`src/rtl/seq_detector_param.sv`:
```
// seq_detector_param: runtime-programmable serial bit-sequence detector (1..MAX_LEN bits).
// Latency: y is registered and rises on the same edge that samples the completing bit.
// Backpressure: none; din is only sampled when din_valid is high, and cfg_load wins over din.
// Optional match counter is enabled by defining SEQDET_MATCH_COUNT_EN.
module seq_detector_param #(
  parameter int MAX_LEN = 8,
  parameter int LEN_W   = $clog2(MAX_LEN + 1),
  parameter int CNT_W   = 8
) (
  input  logic               clk,
  input  logic               reset,
  input  logic               din,
  input  logic               din_valid,
  input  logic               cfg_load,
  input  logic [MAX_LEN-1:0] pattern,
  input  logic [LEN_W-1:0]   pat_len,
  input  logic               overlap,
  input  logic               clr_cnt,
  output logic               y,
  output logic               armed,
  output logic               cfg_err,
  output logic [CNT_W-1:0]   match_cnt
);

  typedef enum logic {
    IDLE  = 1'b0,
    ARMED = 1'b1
  } state_t;

  state_t             state, state_next;
  logic [MAX_LEN-1:0] history, history_next, history_shift;
  logic [LEN_W-1:0]   fill, fill_next, fill_adv;
  logic [MAX_LEN-1:0] pat_l;
  logic [LEN_W-1:0]   len_l;
  logic               ovl_l;
  logic [MAX_LEN-1:0] len_mask;
  logic               cfg_legal;
  logic               sample;
  logic               match;

  // Config legality: pattern length must be within 1..MAX_LEN
  always_comb begin
    cfg_legal = (pat_len != '0) && (pat_len <= LEN_W'(MAX_LEN));
  end

  // Mask selecting the low len_l bits used in the comparison
  always_comb begin
    len_mask = '0;
    for (int i = 0; i < MAX_LEN; i++) begin
      len_mask[i] = (LEN_W'(i) < len_l);
    end
  end

  // Datapath next-state: shift history, advance fill, evaluate match on next-state values
  always_comb begin
    history_shift = {history[MAX_LEN-2:0], din};
    fill_adv      = (fill == LEN_W'(MAX_LEN)) ? fill : fill + LEN_W'(1);
    sample        = (state == ARMED) && din_valid && !cfg_load;
    match         = sample && (fill_adv >= len_l) &&
                    ((history_shift & len_mask) == (pat_l & len_mask));
    history_next  = history;
    fill_next     = fill;
    if (cfg_load) begin
      history_next = '0;
      fill_next    = '0;
    end else if (sample) begin
      history_next = history_shift;
      // Non-overlapping mode: the matched bits may not seed the next match
      fill_next    = (match && !ovl_l) ? '0 : fill_adv;
    end
  end

  // FSM next-state: any cfg_load re-decides ARMED vs IDLE from pat_len legality
  always_comb begin
    state_next = state;
    if (cfg_load) begin
      state_next = cfg_legal ? ARMED : IDLE;
    end
  end

  // FSM state register
  always_ff @(posedge clk or posedge reset) begin
    if (reset) begin
      state <= IDLE;
    end else begin
      state <= state_next;
    end
  end

  // History, fill, latched config, match pulse and error flag
  always_ff @(posedge clk or posedge reset) begin
    if (reset) begin
      history <= '0;
      fill    <= '0;
      pat_l   <= '0;
      len_l   <= '0;
      ovl_l   <= 1'b0;
      y       <= 1'b0;
      cfg_err <= 1'b0;
    end else begin
      history <= history_next;
      fill    <= fill_next;
      y       <= match;
      if (cfg_load) begin
        cfg_err <= !cfg_legal;
        if (cfg_legal) begin
          pat_l <= pattern;
          len_l <= pat_len;
          ovl_l <= overlap;
        end
      end
    end
  end

  assign armed = (state == ARMED);

`ifdef SEQDET_MATCH_COUNT_EN
  logic [CNT_W-1:0] cnt;

  // Saturating match counter; clear (clr_cnt or cfg_load) beats a coincident increment
  always_ff @(posedge clk or posedge reset) begin
    if (reset) begin
      cnt <= '0;
    end else if (clr_cnt || cfg_load) begin
      cnt <= '0;
    end else if (match && (cnt != {CNT_W{1'b1}})) begin
      cnt <= cnt + CNT_W'(1);
    end
  end

  assign match_cnt = cnt;
`else
  logic unused_clr_cnt;

  assign unused_clr_cnt = clr_cnt;
  assign match_cnt      = '0;
`endif

endmodule

```
`config.mk`:
```
export PLATFORM = ihp-sg13g2
export DESIGN_NAME = seq_detector_param
export DESIGN_NICKNAME = d
export VERILOG_FILES = /design/src/rtl/seq_detector_param.sv
export SDC_FILE = /design/constraint.sdc
export NUM_CORES = 1
export LEC_CHECK = 0
export BUFFER_PORTS_ARGS = -buffer_cell sg13g2_buf_2
export CORE_UTILIZATION = 45
export DETAILED_ROUTE_END_ITERATION = 8
export GPL_TIMING_DRIVEN = 1
export PLACE_DENSITY = 0.69
export REMOVE_ABC_BUFFERS = 1
export SETUP_SLACK_MARGIN = 0.2
export SLEW_MARGIN = 15
export SYNTH_ARGS = -nofsm -noshare
export SYNTH_HDL_FRONTEND = slang
export SYNTH_SLANG_ARGS = --single-unit
export TNS_END_PERCENT = 100
```
`constraint.sdc`:
```
create_clock -name clk -period 1.7 [get_ports clk]
set_input_delay 0 -clock clk [delete_from_list [all_inputs] [get_ports clk]]
set_output_delay 0 -clock clk [all_outputs]
set_load 0.05 [all_outputs]
```
== Yosys cells after proc, flatten, opt, wreduce, memory -nomap -nowiden ==
Index checks and enable logic that the tools add are counted.
W data, S select, Z words.
Cells by class
  equality and inequality tests: 2
  $add $sub $neg: 1
  bitwise operators: 2
  muxes and demuxes: 7
  magnitude comparators: 10
  reductions and logical operators: 12
Operators by type and width (count)
  $and A8 B8 Y8: 2
  $lt A3 B4 Y1 const A: 4
  $mux W4: 4
  $mux W7: 2
  $eq A8 B8 Y1: 1
  $lt A1 B4 Y1 const A: 2
  $lt A2 B4 Y1 const A: 2
  $logic_and A1 B1 Y1: 6
  $add A4 B1 Y4 const B: 1
  $eq A4 B4 Y1 const B: 1
  $ge A4 B4 Y1: 1
  $le A4 B4 Y1 const B: 1
  $reduce_bool A4 Y1: 1
  $logic_not A1 Y1: 3
  $reduce_and A2 Y1: 1
  $reduce_bool A2 Y1: 1
  $mux W1: 1
Storage, ports and cells
  register bits: 27
  output and inout port bits: 11
  logic and storage cells: 42

== Logic depth before layout (Yosys ltp) ==
Gate-level depths: netlist of run 1.
  depth after elaboration: 9
  mapped depth: 8

== Worst setup path before layout of run 1 ==
Ideal clock, no wire load.
  path kind: reg2reg
  start: register state (netlist: armed)
  end: register fill[2]
  data required time: 1.578 ns
  buffers on the path: 0
  setup slack: 0.338 ns
  data arrival time: 1.240 ns
  stages on the path, launching flop included: 9
  clock period less this slack: 1.362 ns
  cell sequence: dfrbpq_1 nand2_2 nor2_1 nand3_1 or4_1 a221oi_1 a21oi_2 a21oi_1 o21ai_1
On the way
  cells in the longest elaborated chain, start to end: 8
RTL lines
  start: declaration: RTL line 30  | state_t state, state_next;
  start signal: assignment: RTL line 86  | state <= state_next;
  $logic_and A1 B1 Y1 (2 in series): RTL line 58  | sample = (state == ARMED) && din_valid && !cfg_load;
  $logic_and A1 B1 Y1 (2 in series): RTL line 59  | match = sample && (fill_adv >= len_l) &&
  named net match: RTL line 39  | logic match;
  $logic_and A1 B1 Y1: RTL line 69  | fill_next = (match && !ovl_l) ? '0 : fill_adv;
  $mux W4: RTL line 69
  $mux W4: RTL line 66  | end else if (sample) begin
  $mux W4: RTL line 63  | if (cfg_load) begin
  end signal: assignment: RTL line 102  | fill <= fill_next;
  end: declaration: RTL line 32  | logic [LEN_W-1:0] fill, fill_next, fill_adv;
The timed path passes the listed nets, and every way through them passes these cells. The select of a mux whose other input is x is not followed.
A chain may end at the register's enable or synchronous reset.

== Worst setup path after layout of run 1 ==
  start: register fill[1]
  end: register fill[2]
On the way
  cells in the longest elaborated chain, start to end: 9
RTL lines
  $add A4 B1 Y4 or $eq A4 B4 Y1 (tied branches): RTL line 57  | fill_adv = (fill == LEN_W'(MAX_LEN)) ? fill : fill + LEN_W'(1);
  $mux W4 (*): RTL line 57
  $ge A4 B4 Y1 (*): RTL line 59
  $logic_and A1 B1 Y1 (*) (2 in series): RTL line 59
  named net match: RTL line 39
  $logic_and A1 B1 Y1 (*): RTL line 69
  $mux W4 (*): RTL line 69
  $mux W4 (*): RTL line 66
  $mux W4 (*): RTL line 63
Mark *: on every way through the listed nets, which the timed path passes. The rest lies on a longest branch. The select of a mux whose other input is x is not followed.

==> flow_summary.json, run 1 <==
{
  "critPathCaptureType": "register",
  "crit_arrival_ns": 1.53,
  "tightest_slew_ns": 0.268,
  "crit_required_ns": 1.78,
  "drtIter0Drc": 61,
  "finalHoldViolCount": 0,
  "grt_pass1_wl_um": 7370,
  "fin_skew_ns": 0.00474,
  "p_switching_uw": 283,
  "grt_pass1_vias": 1192,
  "setup_viol": 0,
  "syn_to_final_growth_pct": 23.2,
  "slowest_delay_ns": 0.23,
  "clk_pin_slew_worst_paths_ns": 0.05,
  "drt.antenna.violating_nets": 0,
  "wl_per_cell_um": 22.3,
  "via_count": 1119,
  "min_to": "len_l[3]$_DFFE_PP0P_",
  "slew_headroom_pct": 89.3,
  "setup.worst_path.start_class": "register",
  "peakVddDrop_mv": 3.04,
  "fin_crit_ns": 1.44,
  "critical_path.top_delay_family": "compound AO/OA/AOI/OAI gates",
  "cts.htree.levels": 2,
  "fin_setup_tns_ns": 0,
  "viasPerCell": 5.60,
  "p_leak_nw": 158,
  "comb_power_share_pct": 14.7,
  "cp_num_buf_inv": 3,
  "clock_path_buffers": 2,
  "drive_above_1_share_pct": 17.5,
  "powerDensity_nw_per_um2": 462,
  "worstRegToRegCells": 10,
  "drv_fanout": 0,
  "drcViolationCount": 0,
  "die_w_um": 110,
  "cts_tree": "built",
  "min_from": "pat_len[3]",
  "switching_share_pct": 19.7,
  "hp-class": "input pin to register",
  "antenna_cells": 0,
  "cp_slowest_cell": "dfrbpq_2",
  "drt_first_pass_iters": 4,
  "taps": 0,
  "io_pins": 30,
  "outcome": "completed",
  "nets": 220,
  "synthFlopType": "dfrbpq_1",
  "dieArea_um2": 12000,
  "die_h_um": 110,
  "core_um2": 5340,
  "seq_power_share_pct": 68.1,
  "cp_max_fo": 7,
  "grt_remaining_overflow": 0,
  "gp_congestion": 0.486,
  "synth_warnings": 1,
  "finalCritPeriodShare_pct": 84.9,
  "yosysUniqueCellTypes": 23,
  "synthCells": 146,
  "clk_latency_ns": 0.20,
  "initial_core_util_pct": 47.1,
  "maxCapViolations": 0,
  "rsz0062_at_grt": "yes",
  "r2r_end": "fill[2]$_DFFE_PP0P_",
  "root_buffer": "buf_4",
  "crit_type": "register to register",
  "final_area_um2": 3100,
  "syn_area_per_cell_um2": 17.2,
  "numPortBuffers": 20,
  "track_usage_pct": 5.37,
  "yosys_register_bits": 27,
  "r2r-start": "fill[1]$_DFFE_PP0P_",
  "min_delay_path_depth": 2,
  "totalWireLength_um": 4460,
  "p_int_mw": 1.15,
  "regToRegSetupSlack_ns": 0.26,
  "path_cells": "nand2_2 > xnor2_1 > a221oi_1 > buf_1 > inv_1 > a221oi_1 > a21oi_2 > buf_1 > nand2_1 > o21ai_1",
  "antenna_found_initial": 0,
  "max_freq_mhz": 692,
  "whs_ns": 0.00924,
  "grt_max_degree": 9,
  "cts_inserted_buffers": 5,
  "syn_area_um2": 2510,
  "slew_viol_final": 0,
  "seq_area_frac_synth_pct": 52.6,
  "p_clk_share_pct": 17.1,
  "hpwl_um": 3220,
  "clock_sinks": 27,
  "placed_area_um2": 2710,
  "num_rows": 19
}
## synthesized netlist by cell type (all sizes together) (2+ instances only)
master | n | share of area (%)
a21oi | 15 | 5.6
a221oi | 3 | 1.7
buf | 11 | 3.8
dfrbpq | 27 | 53
inv | 10 | 2.2
mux2 | 13 | 9.4
nand2 | 22 | 6.6
nand3 | 3 | 1.1
nor2 | 8 | 2.3
nor3 | 2 | 0.72
o21ai | 14 | 5.1
or2 | 3 | 1.2
xnor2 | 4 | 2.3
xor2 | 6 | 3.5
## cell families after synthesis
family	count (synthesis)	synth area share [%]
flip-flops	27	52.6
XOR/XNOR	10	5.77
multiplexers	13	9.38
AND/OR/NAND/NOR	42	13.6
buffers and inverters	21	5.92
AO/OA/AOI/OAI	32	12.4
other	1	0.289
## final cells by class
cell class / count / area (µm²)
tie: 8 / 58.1
timing repair buffer: 52 / 532
fill: 286 / 2240
clock inverter: 1 / 5.44
sequential: 27 / 1330
multi-input combinational: 97 / 1050
clock buffer: 5 / 72.6
inverter: 10 / 54.4
## through the flow
stage	utilization [%]	setup WS, ns	power (mW)	instances
global route	58.0	0.162	1.49	200
global placement	50.7	0.324	1.16	170
finish	58.0	0.256	1.43	200
CTS	56.2	0.212	1.42	189
floorplan	-	0.337	1.11	142
detailed placement	50.7	0.225	1.17	170
## worst register-to-register path: stages, from the launching register on
cell and delay [ns]:
dfrbpq_2 0.23, nand2_2 0.09, xnor2_1 0.13, a221oi_1 0.19
buf_1 0.11, inv_1 0.03, a221oi_1 0.18, a21oi_2 0.18
buf_1 0.11, nand2_1 0.04, o21ai_1 0.04
## power by group through the flow
| stage | sequential (mW) | clock [mW] | combinational [mW] |
|---|---|---|---|
| floorplan | 0.982 | 0 | 0.125 |
| finish | 0.975 | 0.245 | 0.211 |
| detailed placement | 0.988 | 0 | 0.178 |
| CTS | 0.977 | 0.251 | 0.196 |
| global placement | 0.986 | 0 | 0.173 |
| global route | 0.982 | 0.275 | 0.236 |
## sequential cells by signal, indices dropped and copies added, names as in the netlist
register  cells
history       7
len_l         4
y             1
pat_l         8
ovl_l         1
cfg_err       1
armed         1
fill          4
## cell usage in the layout (no fill, tap or decap), drive strengths merged
master | synthesis | final
inv | 10 | 11
nand2b | 1 | 1
nand2 | 22 | 22
tielo | 1 | 8
and2 | 1 | 1
nand4 | 1 | 1
a21oi | 15 | 15
dlygate4sd3 | 0 | 13
a221oi | 3 | 3
nor2 | 8 | 8
buf | 11 | 44
xor2 | 6 | 6
xnor2 | 4 | 4
mux2 | 13 | 13
or2 | 3 | 3
or4 | 1 | 1
dfrbpq | 27 | 27
o21ai | 14 | 14
nand3 | 3 | 3
nor3 | 2 | 2
## how the worst max path moves through the flow
stage / start / to / depth (start not counted)
2_1_floorplan: armed$_DFFE_PP0P_ / fill[2]$_DFFE_PP0P_ / 8
3_3_place_gp: fill[1]$_DFFE_PP0P_ / fill[2]$_DFFE_PP0P_ / 8
3_5_place_dp: fill[0]$_DFFE_PP0P_ / fill[2]$_DFFE_PP0P_ / 8
4_1_cts: fill[1]$_DFFE_PP0P_ / fill[2]$_DFFE_PP0P_ / 8
5_1_grt: fill[1]$_DFFE_PP0P_ / fill[2]$_DFFE_PP0P_ / 10
6_report: fill[1]$_DFFE_PP0P_ / fill[2]$_DFFE_PP0P_ / 10
## layer usage
metal	routed length, µm	track usage [%]
Metal3	1820	7.78
Metal5	0	0
Metal2	2580	14.6
Metal4	66	0
## timing repair
action | in CTS | in global routing
setup buffers | 0 | 11
hold buffers | 13 | 0
setup endpoints to repair | 0 | 4
endpoints found under the hold margin | 13 | 0
resized for setup | 0 | 6
No activity file was read; power rests on OpenSTA's default activity.
==> run 2: changes to the inputs <==
--- a/config.mk
+++ b/config.mk
@@ -9,7 +9,7 @@
 export CORE_UTILIZATION = 45
 export DETAILED_ROUTE_END_ITERATION = 8
 export GPL_TIMING_DRIVEN = 1
-export PLACE_DENSITY = 0.69
+export PLACE_DENSITY = 0.72
 export REMOVE_ABC_BUFFERS = 1
 export SETUP_SLACK_MARGIN = 0.2
 export SLEW_MARGIN = 15
==> constraint.sdc (replaced) <==
create_clock -name clk -period 1.2 [get_ports clk]
set_input_delay 0 -clock clk [delete_from_list [all_inputs] [get_ports clk]]
set_output_delay 0 -clock clk [all_outputs]
set_load 0.05 [all_outputs]
==> run 2 against run 1 <==
Net effect:
- the flow now finishes with violations (setup timing)
- largest power group unchanged
- clock skew about the same
- sequential power is 41% higher
- sequential share of layout area shrank 1.8 points
- highest routed layer unchanged
- critical path depth down 1
- critical path type unchanged
- cell area grew 4.3%
- power increased by 43%
- non-clock buffer count rose by 16
- clock power is 38% higher
- via count increased by 5.0%
- combinational power is 62% higher
==> flow_summary.json, run 2 (synthesis gave the netlist of run 1 again) <==
{
  "crit_type": "register to register",
  "die_h_um": 110,
  "gp_congestion": 0.504,
  "fin_skew_ns": 0.00501,
  "root_buffer": "buf_4",
  "finalCritPeriodShare_pct": 113,
  "clock_sinks": 27,
  "grt_max_degree": 9,
  "cp_max_fo": 5,
  "setup.worst_path.start_class": "register",
  "maxCapViolations": 0,
  "r2r-start": "fill[1]$_DFFE_PP0P_",
  "track_usage_pct": 5.93,
  "max_freq_mhz": 735,
  "use_metal3_pct": 8.85,
  "placed_area_um2": 2920,
  "critPathCaptureType": "register",
  "dr_wl_metal4_um": 207,
  "fin_crit_ns": 1.36,
  "totalWireLength_um": 4770,
  "setup_viol": 4,
  "nets": 236,
  "grt_remaining_overflow": 0,
  "rsz0062_at_grt": "yes",
  "layout_common_cells": "buf_1, dfrbpq_1, buf_2",
  "final_cells": 216,
  "dieArea_um2": 12000,
  "io_pins": 30,
  "peakVddDrop_mv": 6.93,
  "numPortBuffers": 20,
  "violations": "setup timing",
  "power.total_mw": 2.05,
  "antenna_cells": 0,
  "hp-class": "input pin to register",
  "tightest_slew_ns": 0.264,
  "drv_fanout": 0,
  "drtIter0Drc": 110,
  "finalHoldViolCount": 0,
  "largest_registers": "pat_l (8), history (7)",
  "crit_required_ns": 1.29,
  "slew_headroom_pct": 89.5,
  "crit_arrival_ns": 1.45,
  "wl_metal3_um": 2000,
  "viasPerCell": 5.44,
  "grt.metal2_usage_pct": 15.8,
  "crit_start": "fill[1]$_DFFE_PP0P_",
  "fillers": 289,
  "largest_register_ffs": 8,
  "grt_pass1_wl_um": 7780,
  "taps": 0,
  "clock_path_buffers": 2,
  "dp_cells": 197,
  "antenna_found_initial": 0,
  "powerDensity_nw_per_um2": 633,
  "min_from": "pat_len[3]",
  "p_leak_nw": 149,
  "core_um2": 5340,
  "clk_latency_ns": 0.20,
  "cts.htree.levels": 2,
  "num_rows": 19,
  "top_register": "pat_l",
  "hpwl_um": 3810,
  "drt_first_pass_iters": 4,
  "clk_pin_slew_worst_paths_ns": 0.05,
  "syn_to_final_growth_pct": 28.5,
  "slew_viol_final": 0,
  "drt.antenna.violating_nets": 0,
  "metal4_usage_pct": 0,
  "cts_tree": "built",
  "die_w_um": 110,
  "via_count": 1175,
  "grt_busiest_layer": "Metal2",
  "grt_pass1_vias": 1250,
  "setup_ws_ns": -0.161,
  "whs_ns": 0.0107,
  "drcViolationCount": 0,
  "layout_commonest_cell": "buf_1",
  "final_area_um2": 3230,
  "wl_metal2_um": 2570,
  "outcome": "finished with violations",
  "initial_core_util_pct": 47.1,
  "cts_inserted_buffers": 5,
  "wl_per_cell_um": 22.1,
  "drive_above_1_share_pct": 18.5
}
run 2: area by class of cell:
class | count | area (µm²) | share of cell area [%]
flip-flops and latches | 27 | 1330 | 41.1
multi-input cells | 97 | 1060 | 32.7
repair buffers | 68 | 655 | 20.3
clock buffers | 5 | 72.6 | 2.25
tie cells | 8 | 58.1 | 1.80
inverters | 10 | 56.2 | 1.74
clock inverters | 1 | 5.44 | 0.168
run 2: worst paths after layout:
check / end / depth (start not counted) / slack [ns]
worst max-delay path: fill[2]$_DFFE_PP0P_ / 9 / -0.16
worst min-delay path: len_l[3]$_DFFE_PP0P_ / 2 / 0.01
worst max register to register: fill[2]$_DFFE_PP0P_ / 9 / -0.16
worst min register to register: history[6]$_DFFE_PP0P_ / 2 / 0.32
max in group asynchronous: pat_l[6]$_DFFE_PP0P_ / 3 / 0.80
min in group asynchronous: pat_l[1]$_DFFE_PP0P_ / 2 / 0.09
run 2: worst max-delay path: stages (launching register included):
cell,delay (ns)
dfrbpq_2,0.21
nand2_2,0.06
xnor2_1,0.11
a221oi_1,0.21
o21ai_1,0.10
a221oi_1,0.22
a21oi_2,0.13
buf_4,0.11
a21oi_2,0.06
o21ai_1,0.06
run 2: where the power goes:
part	switching [mW]	internal, mW	total, mW
Sequential	0.0437	1.32	1.37
Clock	0.181	0.157	0.338
Combinational	0.178	0.162	0.341
Total	0.404	1.64	2.05
run 2: layer usage:
metal / part of all wire, % / vias up
Metal5: 0 / -
Metal4: 4.3 / 0
Metal2: 54 / 497
Metal3: 42 / 41
Metal1: - / 637
run 2: repair_timing:
action | in CTS | in global routing
endpoints found under the setup margin | 5 | 5
hold buffers | 11 | 1
resized for setup | 6 | 2
setup buffers | 0 | 1
hold endpoints to repair | 11 | 1
pin swaps | 8 | 5
run 2: per-stage QoR:
step	utilization, %	worst slack [ns]	TNS (ns)
3_5_place_dp	54.6	-0.139	-0.490
2_1_floorplan	-	-0.163	-0.607
6_report	60.5	-0.161	-0.538
5_1_grt	60.5	-0.268	-1.01
3_3_place_gp	54.6	-0.0739	-0.254
4_1_cts	59.8	-0.119	-0.439
